===== src/rtl/wb_lsu_pkg.sv =====
// Shared constants for the Wishbone load/store master: funct3 codes, FSM states and
// the default bus timeout.
package wb_lsu_pkg;

  localparam logic [2:0] F3_B  = 3'b000;
  localparam logic [2:0] F3_H  = 3'b001;
  localparam logic [2:0] F3_W  = 3'b010;
  localparam logic [2:0] F3_BU = 3'b100;
  localparam logic [2:0] F3_HU = 3'b101;

  localparam int unsigned TimeoutCyclesDefault = 255;

  typedef enum logic [1:0] {
    StIdle = 2'd0,
    StBus  = 2'd1,
    StResp = 2'd2
  } state_e;

endpackage


===== src/rtl/lsu_lane_align.sv =====
// Combinational byte-lane logic: store steering and legality check on the request side,
// load extraction and sign/zero extension on the response side.
module lsu_lane_align
  import wb_lsu_pkg::*;
(
  input  logic        we_i,
  input  logic [2:0]  funct3_i,
  input  logic [1:0]  addr_lo_i,
  input  logic [31:0] wdata_i,
  output logic [3:0]  sel_o,
  output logic [31:0] wdat_o,
  output logic        illegal_o,
  input  logic [2:0]  ld_funct3_i,
  input  logic [1:0]  ld_addr_lo_i,
  input  logic [31:0] rdata_i,
  output logic [31:0] ld_data_o
);

  logic        bad_f3;
  logic        misalign;
  logic [31:0] shifted;

  always_comb begin
    sel_o    = 4'b0000;
    wdat_o   = '0;
    bad_f3   = 1'b0;
    misalign = 1'b0;
    unique case (funct3_i[1:0])
      2'b00: begin
        sel_o  = 4'b0001 << addr_lo_i;
        wdat_o = {4{wdata_i[7:0]}};
      end
      2'b01: begin
        sel_o    = addr_lo_i[1] ? 4'b1100 : 4'b0011;
        wdat_o   = {2{wdata_i[15:0]}};
        misalign = addr_lo_i[0];
      end
      2'b10: begin
        sel_o    = 4'b1111;
        wdat_o   = wdata_i;
        misalign = |addr_lo_i;
      end
      default: bad_f3 = 1'b1;
    endcase
    // Stores have no unsigned variants; loads have no 110 encoding.
    if (we_i && funct3_i[2]) bad_f3 = 1'b1;
    if (!we_i && funct3_i == 3'b110) bad_f3 = 1'b1;
    illegal_o = bad_f3 | misalign;
  end

  always_comb begin
    shifted = rdata_i >> {ld_addr_lo_i, 3'b000};
    unique case (ld_funct3_i)
      F3_B:    ld_data_o = {{24{shifted[7]}}, shifted[7:0]};
      F3_BU:   ld_data_o = {24'b0, shifted[7:0]};
      F3_H:    ld_data_o = {{16{shifted[15]}}, shifted[15:0]};
      F3_HU:   ld_data_o = {16'b0, shifted[15:0]};
      default: ld_data_o = rdata_i;
    endcase
  end

endmodule


===== src/rtl/wb_lsu_master.sv =====
// Wishbone B4 classic master running one load/store per request, with registered bus and
// response outputs and an optional no-response timeout.
module wb_lsu_master
  import wb_lsu_pkg::*;
#(
  parameter int unsigned DATA_LENGTH    = 32,
  parameter int unsigned ADDR_LENGTH    = 32,
  parameter int unsigned TIMEOUT_CYCLES = TimeoutCyclesDefault
) (
  input  logic                   clk,
  input  logic                   reset,
  input  logic                   req_valid,
  output logic                   req_ready,
  input  logic                   req_we,
  input  logic [ADDR_LENGTH-1:0] req_addr,
  input  logic [2:0]             req_funct3,
  input  logic [DATA_LENGTH-1:0] req_wdata,
  output logic                   rsp_valid,
  output logic [DATA_LENGTH-1:0] rsp_rdata,
  output logic                   rsp_err,
  output logic                   wb_cyc_o,
  output logic                   wb_stb_o,
  output logic                   wb_we_o,
  output logic [ADDR_LENGTH-1:0] wb_adr_o,
  output logic [3:0]             wb_sel_o,
  output logic [DATA_LENGTH-1:0] wb_dat_o,
  input  logic [DATA_LENGTH-1:0] wb_dat_i,
  input  logic                   wb_ack_i,
  input  logic                   wb_err_i
);

  localparam int unsigned CntW = (TIMEOUT_CYCLES > 0) ? $clog2(TIMEOUT_CYCLES + 1) : 1;

  state_e                 state_q;
  logic                   ready_q, rsp_valid_q, rsp_err_q, cyc_q, we_q;
  logic [DATA_LENGTH-1:0] rsp_rdata_q, dat_q;
  logic [ADDR_LENGTH-1:0] adr_q;
  logic [3:0]             sel_q;
  logic [2:0]             f3_q;
  logic [1:0]             addr_lo_q;
  logic [CntW-1:0]        cnt_q;

  logic [3:0]  sel;
  logic [31:0] wdat, ld_data;
  logic        illegal, timeout_hit;

  lsu_lane_align u_lane_align (
    .we_i        (req_we),
    .funct3_i    (req_funct3),
    .addr_lo_i   (req_addr[1:0]),
    .wdata_i     (req_wdata),
    .sel_o       (sel),
    .wdat_o      (wdat),
    .illegal_o   (illegal),
    .ld_funct3_i (f3_q),
    .ld_addr_lo_i(addr_lo_q),
    .rdata_i     (wb_dat_i),
    .ld_data_o   (ld_data)
  );

  assign timeout_hit = (TIMEOUT_CYCLES != 0) &&
                       ((cnt_q + CntW'(1)) == CntW'(TIMEOUT_CYCLES));

  always_ff @(posedge clk or posedge reset) begin
    if (reset) begin
      state_q     <= StIdle;
      ready_q     <= 1'b1;
      rsp_valid_q <= 1'b0;
      rsp_err_q   <= 1'b0;
      rsp_rdata_q <= '0;
      cyc_q       <= 1'b0;
      we_q        <= 1'b0;
      adr_q       <= '0;
      sel_q       <= '0;
      dat_q       <= '0;
      f3_q        <= '0;
      addr_lo_q   <= '0;
      cnt_q       <= '0;
    end else begin
      unique case (state_q)
        StIdle: begin
          if (req_valid) begin
            ready_q <= 1'b0;
            if (illegal) begin
              state_q     <= StResp;
              rsp_valid_q <= 1'b1;
              rsp_err_q   <= 1'b1;
              rsp_rdata_q <= '0;
            end else begin
              state_q   <= StBus;
              cyc_q     <= 1'b1;
              we_q      <= req_we;
              adr_q     <= {req_addr[ADDR_LENGTH-1:2], 2'b00};
              sel_q     <= sel;
              dat_q     <= req_we ? wdat : '0;
              f3_q      <= req_funct3;
              addr_lo_q <= req_addr[1:0];
              cnt_q     <= '0;
            end
          end
        end
        StBus: begin
          if (wb_err_i || wb_ack_i || timeout_hit) begin
            state_q     <= StResp;
            cyc_q       <= 1'b0;
            rsp_valid_q <= 1'b1;
            // ERR wins over a simultaneous ACK; no ACK at all means timeout.
            rsp_err_q   <= wb_err_i || !wb_ack_i;
            rsp_rdata_q <= (wb_ack_i && !wb_err_i && !we_q) ? ld_data : '0;
          end else begin
            cnt_q <= cnt_q + CntW'(1);
          end
        end
        StResp: begin
          state_q     <= StIdle;
          rsp_valid_q <= 1'b0;
          ready_q     <= 1'b1;
        end
        default: state_q <= StIdle;
      endcase
    end
  end

  assign req_ready = ready_q;
  assign rsp_valid = rsp_valid_q;
  assign rsp_rdata = rsp_rdata_q;
  assign rsp_err   = rsp_err_q;
  assign wb_cyc_o  = cyc_q;
  assign wb_stb_o  = cyc_q;
  assign wb_we_o   = we_q;
  assign wb_adr_o  = adr_q;
  assign wb_sel_o  = sel_q;
  assign wb_dat_o  = dat_q;

endmodule


===== config.mk =====
export PLATFORM = asap7
export DESIGN_NAME = wb_lsu_master
export DESIGN_NICKNAME = d
export VERILOG_FILES = /design/src/rtl/wb_lsu_pkg.sv /design/src/rtl/lsu_lane_align.sv /design/src/rtl/wb_lsu_master.sv
export SDC_FILE = /design/constraint.sdc
export NUM_CORES = 1
export LEC_CHECK = 0
export CAP_MARGIN = 20
export CORE_MARGIN = 1
export CORE_UTILIZATION = 40
export CORNER = TC
export CTS_CLUSTER_DIAMETER = 20
export CTS_CLUSTER_SIZE = 10
export DETAILED_ROUTE_END_ITERATION = 6
export DONT_BUFFER_PORTS = 1
export MAX_ROUTING_LAYER = M5
export PLACE_DENSITY = 0.63
export SYNTH_ARGS = -nofsm -noshare
export SYNTH_HDL_FRONTEND = slang
export SYNTH_SLANG_ARGS = --single-unit
export TNS_END_PERCENT = 20

===== constraint.sdc =====
# times in ps, capacitances in fF
create_clock -name clk -period 590 [get_ports clk]
set_clock_uncertainty 20 [all_clocks]
set_input_delay 118 -clock clk [delete_from_list [all_inputs] [get_ports clk]]
set_output_delay 118 -clock clk [all_outputs]
set_load 5 [all_outputs]

==> report_table.html <==
<table>
<tr><th>Metric</th><th>Value</th></tr>
<tr><th colspan="2">Outcome</th></tr>
<tr><td>Status</td><td>finished clean</td></tr>
<tr><th colspan="2">Clocking</th></tr>
<tr><td>Post_cts resized</td><td>0</td></tr>
<tr><td>Number of hold buffers added after CTS</td><td>0</td></tr>
<tr><td>Clock-pin slew reported for the worst setup and hold paths after clock tree synthesis</td><td>16 ps</td></tr>
<tr><td>Setup repair bufs after CTS</td><td>0</td></tr>
<tr><td>CTS sink cnt</td><td>118</td></tr>
<tr><td>Clock tree from TritonCTS</td><td>built</td></tr>
<tr><td>H-tree levels</td><td>4</td></tr>
<tr><td>TritonCTS buffer count</td><td>17</td></tr>
<tr><td>Library cell used as clock root buffer</td><td>BUFx4</td></tr>
<tr><td>Insertion delay to the later sink of the worst-skew pair</td><td>82 ps</td></tr>
<tr><td>Clk buf depth</td><td>2</td></tr>
<tr><th colspan="2">Finish</th></tr>
<tr><td>Syn-to-layout area delta</td><td>11.0%</td></tr>
<tr><td>Final standard cell area without fillers</td><td>102 um2</td></tr>
<tr><td>Number of nets in the layout</td><td>859</td></tr>
<tr><td>Fraction of layout cells with a size suffix above 1</td><td>20.8%</td></tr>
<tr><td>Ant diodes</td><td>0</td></tr>
<tr><th colspan="2">Synthesis</th></tr>
<tr><td>Synthesis warning total</td><td>1</td></tr>
<tr><td>Share of synthesized flip-flops with an asynchronous set or reset</td><td>100%</td></tr>
<tr><td>Distinct cell type count of the synthesized netlist</td><td>34</td></tr>
<tr><td>Most common flop cell mapped by yosys</td><td>DFFASRHQNx1</td></tr>
<tr><td>Register bit total from synthesis</td><td>118</td></tr>
<tr><td>Fraction of the yosys area taken by sequential cells</td><td>48.7%</td></tr>
<tr><td>Post-Synthesis Mean Instance Area</td><td>0.140 um2</td></tr>
<tr><td>Syn Inst Count</td><td>657</td></tr>
<tr><td>Synthesized cell area</td><td>91.8 um2</td></tr>
<tr><th colspan="2">Critical path</th></tr>
<tr><td>Worst Reg2Reg Path Length in Cells</td><td>6</td></tr>
<tr><td>End of the worst register-to-register path</td><td>rsp_rdata[30]</td></tr>
<tr><td>Highest net fanout along the worst path</td><td>18</td></tr>
<tr><td>Critical path type</td><td>reg -&gt; reg</td></tr>
<tr><td>Register-to-register path setup slack</td><td>182 ps</td></tr>
<tr><td>Type of destination of the critical path</td><td>flop</td></tr>
<tr><td>Startpoint of the lowest-slack register-to-register path</td><td>addr_lo_q[1]</td></tr>
<tr><td>Data required time of the critical path</td><td>632 ps</td></tr>
<tr><td>Arrival time at the worst endpoint</td><td>450 ps</td></tr>
<tr><td>Startpoint type of the worst setup path</td><td>flop</td></tr>
<tr><th colspan="2">Drt</th></tr>
<tr><td>Pre-Repair DR Iteration Count</td><td>4</td></tr>
<tr><td>Total DRC errors in the routed layout</td><td>0</td></tr>
<tr><td>Routed WL</td><td>2.25 mm</td></tr>
<tr><td>Vias post-DR</td><td>6505</td></tr>
<tr><td>Average vias per placed instance</td><td>7.43</td></tr>
<tr><td>DRT iter0 DRCs</td><td>209</td></tr>
<tr><td>Average wire per standard cell</td><td>2.57 um</td></tr>
<tr><td>Number of nets with antenna violations after detailed routing</td><td>0</td></tr>
<tr><th colspan="2">Power</th></tr>
<tr><td>Pwr dens</td><td>8140 nW/um2</td></tr>
<tr><td>Maximum resistive drop on vdd</td><td>2.33 mV</td></tr>
<tr><td>Gate power share</td><td>35.2%</td></tr>
<tr><td>Sequential share of power</td><td>34.9%</td></tr>
<tr><td>Leakage power</td><td>66.1 nW</td></tr>
<tr><td>Psw</td><td>0.334 mW</td></tr>
<tr><td>Switching part of the total power</td><td>40.3%</td></tr>
<tr><td>Internal power</td><td>0.495 mW</td></tr>
<tr><td>Relative contribution of the clock network to total power</td><td>29.9%</td></tr>
<tr><th colspan="2">Timing</th></tr>
<tr><td>Clock period minus final worst setup slack</td><td>408 ps</td></tr>
<tr><td>Least-Margin Pin Slew</td><td>225 ps</td></tr>
<tr><td>TNS Setup</td><td>0 ps</td></tr>
<tr><td>Total of endpoints with negative setup slack in the final report</td><td>0</td></tr>
<tr><td>Worst slew margin relative to its limit</td><td>29.8%</td></tr>
<tr><td>Max Clock Freq</td><td>2450 MHz</td></tr>
<tr><td>Post-route fraction of the period consumed by the critical path</td><td>69.1%</td></tr>
<tr><td>Final Max Tran Viols</td><td>0</td></tr>
<tr><td>RSZ-0062 raised after global routing</td><td>no</td></tr>
<tr><td>Final hold violations</td><td>0</td></tr>
<tr><th colspan="2">GRT</th></tr>
<tr><td>Maximum number of pins on one net before global-route repair</td><td>59</td></tr>
<tr><td>Routing usage on M2</td><td>18.4%</td></tr>
<tr><td>M4 routing resource usage after global routing</td><td>5.17%</td></tr>
<tr><td>Global-route track usage on M3</td><td>17.0%</td></tr>
<tr><td>GRT Overall Usage</td><td>11.9%</td></tr>
<tr><td>Wire length of the first global-routing pass</td><td>3.40 mm</td></tr>
<tr><td>Peak-usage layer in the global routing report</td><td>M2</td></tr>
<tr><td>Vias in the first global route</td><td>6065</td></tr>
<tr><td>GRT Residual Overflow</td><td>0</td></tr>
<tr><th colspan="2">Die</th></tr>
<tr><td>Area of the core</td><td>225 um2</td></tr>
<tr><td>Site row count</td><td>55</td></tr>
<tr><td>DIE AREA</td><td>294 um2</td></tr>
<tr><td>Count of boundary I/O pins</td><td>211</td></tr>
<tr><td>DIE WIDTH</td><td>17.1 um</td></tr>
<tr><td>Initial core utilization</td><td>40.9%</td></tr>
<tr><td>Height of the die</td><td>17.1 um</td></tr>
<tr><th colspan="2">Place</th></tr>
<tr><td>Port Buffers</td><td>0</td></tr>
<tr><td>Standard cell area after detailed placement</td><td>96.9 um2</td></tr>
<tr><td>Final RePlAce weighted congestion</td><td>0.619</td></tr>
<tr><td>HPWL after detailed placement</td><td>1.69 mm</td></tr>
<tr><th colspan="2">Hold path</th></tr>
<tr><td>Cell count of the worst hold path</td><td>1</td></tr>
<tr><td>Destination of the worst hold path</td><td>f3_q[2]</td></tr>
<tr><td>HP Start</td><td>req_funct3[2]</td></tr>
<tr><td>Hold crit path type</td><td>in -&gt; reg</td></tr>
<tr><th colspan="2">Run</th></tr>
<tr><td>Number of maximum-capacitance violations</td><td>0</td></tr>
</table>
## metrics by stage
step | total power [mW] | util, % | hold slack, ps | std cells | setup slack (ps)
after floorplan | 0.566 | - | 36.4 | 775 | 2.58
after global placement | 0.583 | 43.1 | 39.1 | 844 | 162
after global routing | 0.857 | 45.4 | 18.0 | 876 | 171
final | 0.829 | 45.4 | 23.6 | 876 | 182
after CTS | 0.834 | 45.4 | 21.2 | 876 | 185
after detailed placement | 0.587 | 43.2 | 40.3 | 845 | 163
## per-layer routing
| metal | part of all wire [%] | wire length, um |
|---|---|---|
| M3 | 46 | 1030 |
| M6 | 0 | 0 |
| M2 | 33 | 743 |
| M4 | 13 | 294 |
| M7 | 0 | 0 |
| M5 | 7.9 | 178 |
## placed cells by master (no fill, tap or decap), types with 9 or more instances in the layout
cell type	synthesis	final
INVx1	119	118
DFFASRHQNx1	118	118
TIEHIx1	1	118
AO21x1	96	96
OA21x2	42	42
AND3x1	38	38
OR3x1	35	35
AND2x2	33	33
AO22x1	23	23
BUFx10	0	18
AO221x1	14	14
AO32x1	14	14
OA211x2	12	12
AO221x2	11	11
NAND2x1	9	9
## power by group through the flow
| stage | combinational [mW] | clock, mW | sequential [mW] |
|---|---|---|---|
| detailed placement | 0.293 | 0 | 0.294 |
| finish | 0.292 | 0.248 | 0.290 |
| global placement | 0.290 | 0 | 0.293 |
| floorplan | 0.283 | 0 | 0.283 |
| global route | 0.305 | 0.259 | 0.293 |
| CTS | 0.294 | 0.250 | 0.290 |
## final cells by class
class / count / area (um2)
Multi-Input combinational cell: 369 / 37.7
Inverter: 123 / 5.48
Tie cell: 120 / 5.25
Fill cell: 1139 / 123
Clock buffer: 18 / 3.57
Clock inverter: 13 / 1.41
Sequential cell: 118 / 44.7
Tap cell: 110 / 3.21
Timing Repair Buffer: 5 / 0.554
## critical path: stages, from the launching register on
cell and delay (ps):
DFFASRHQNx1 107, INVx2 61, AO211x2 46, OA21x2 25, AO21x1 25, AND5x2 62
AO221x2 35
## cells in the mapped netlist, types with 2 or more instances
| library cell | number | share of area, % |
|---|---|---|
| AND2x4 | 3 | 0.48 |
| AO32x2 | 2 | 0.29 |
| OR2x2 | 8 | 0.76 |
| AOI21x1 | 7 | 0.89 |
| OR3x1 | 35 | 3.3 |
| BUFx2 | 31 | 2.5 |
| AO221x1 | 14 | 2.2 |
| AO221x2 | 11 | 1.9 |
| NAND2x1 | 9 | 0.86 |
| INVx1 | 119 | 5.7 |
| OAI21x1 | 7 | 0.89 |
| INVx2 | 3 | 0.19 |
| AO32x1 | 14 | 1.8 |
| OR4x1 | 6 | 0.67 |
| BUFx6f | 6 | 0.95 |
| OA21x2 | 42 | 4.7 |
| DFFASRHQNx1 | 118 | 49 |
| NOR2x1 | 2 | 0.19 |
| BUFx3 | 8 | 0.76 |
| AO22x1 | 23 | 3.3 |
| AND3x1 | 38 | 3.6 |
| OA211x2 | 12 | 1.5 |
| AO21x1 | 96 | 9.1 |
| AND2x2 | 33 | 3.1 |
## worst max path at each step
stage / from / endpoint / slack [ps] / cells after the start
final: addr_lo_q[1] / rsp_rdata[30] / 182 / 6
after global routing: addr_lo_q[1] / rsp_rdata[18] / 171 / 6
after CTS: addr_lo_q[1] / rsp_rdata[20] / 185 / 6
after detailed placement: req_addr[1] / wb_sel_o[1] / 163 / 6
after global placement: req_addr[1] / rsp_rdata[17] / 162 / 4
after floorplan: reset / req_ready / 3 / 1
## cells by family after synthesis
family,synth area share [%]
AO/OA/AOI/OAI,26.9
XOR/XNOR,0.175
buffers and inverters,10.1
flip-flops,48.7
other,0.0953
AND/OR/NAND/NOR,14.0
## sequential cells by signal, indices dropped and copies added, names as in the netlist
name and count:
addr_lo_q 2, cnt_q 8, f3_q 3, req_ready 1
rsp_err 1, rsp_rdata 32, rsp_valid 1, state_q 2
wb_adr_o 30, wb_cyc_o 1, wb_dat_o 32, wb_sel_o 4
wb_we_o 1
(Power assumes the default switching activity.)
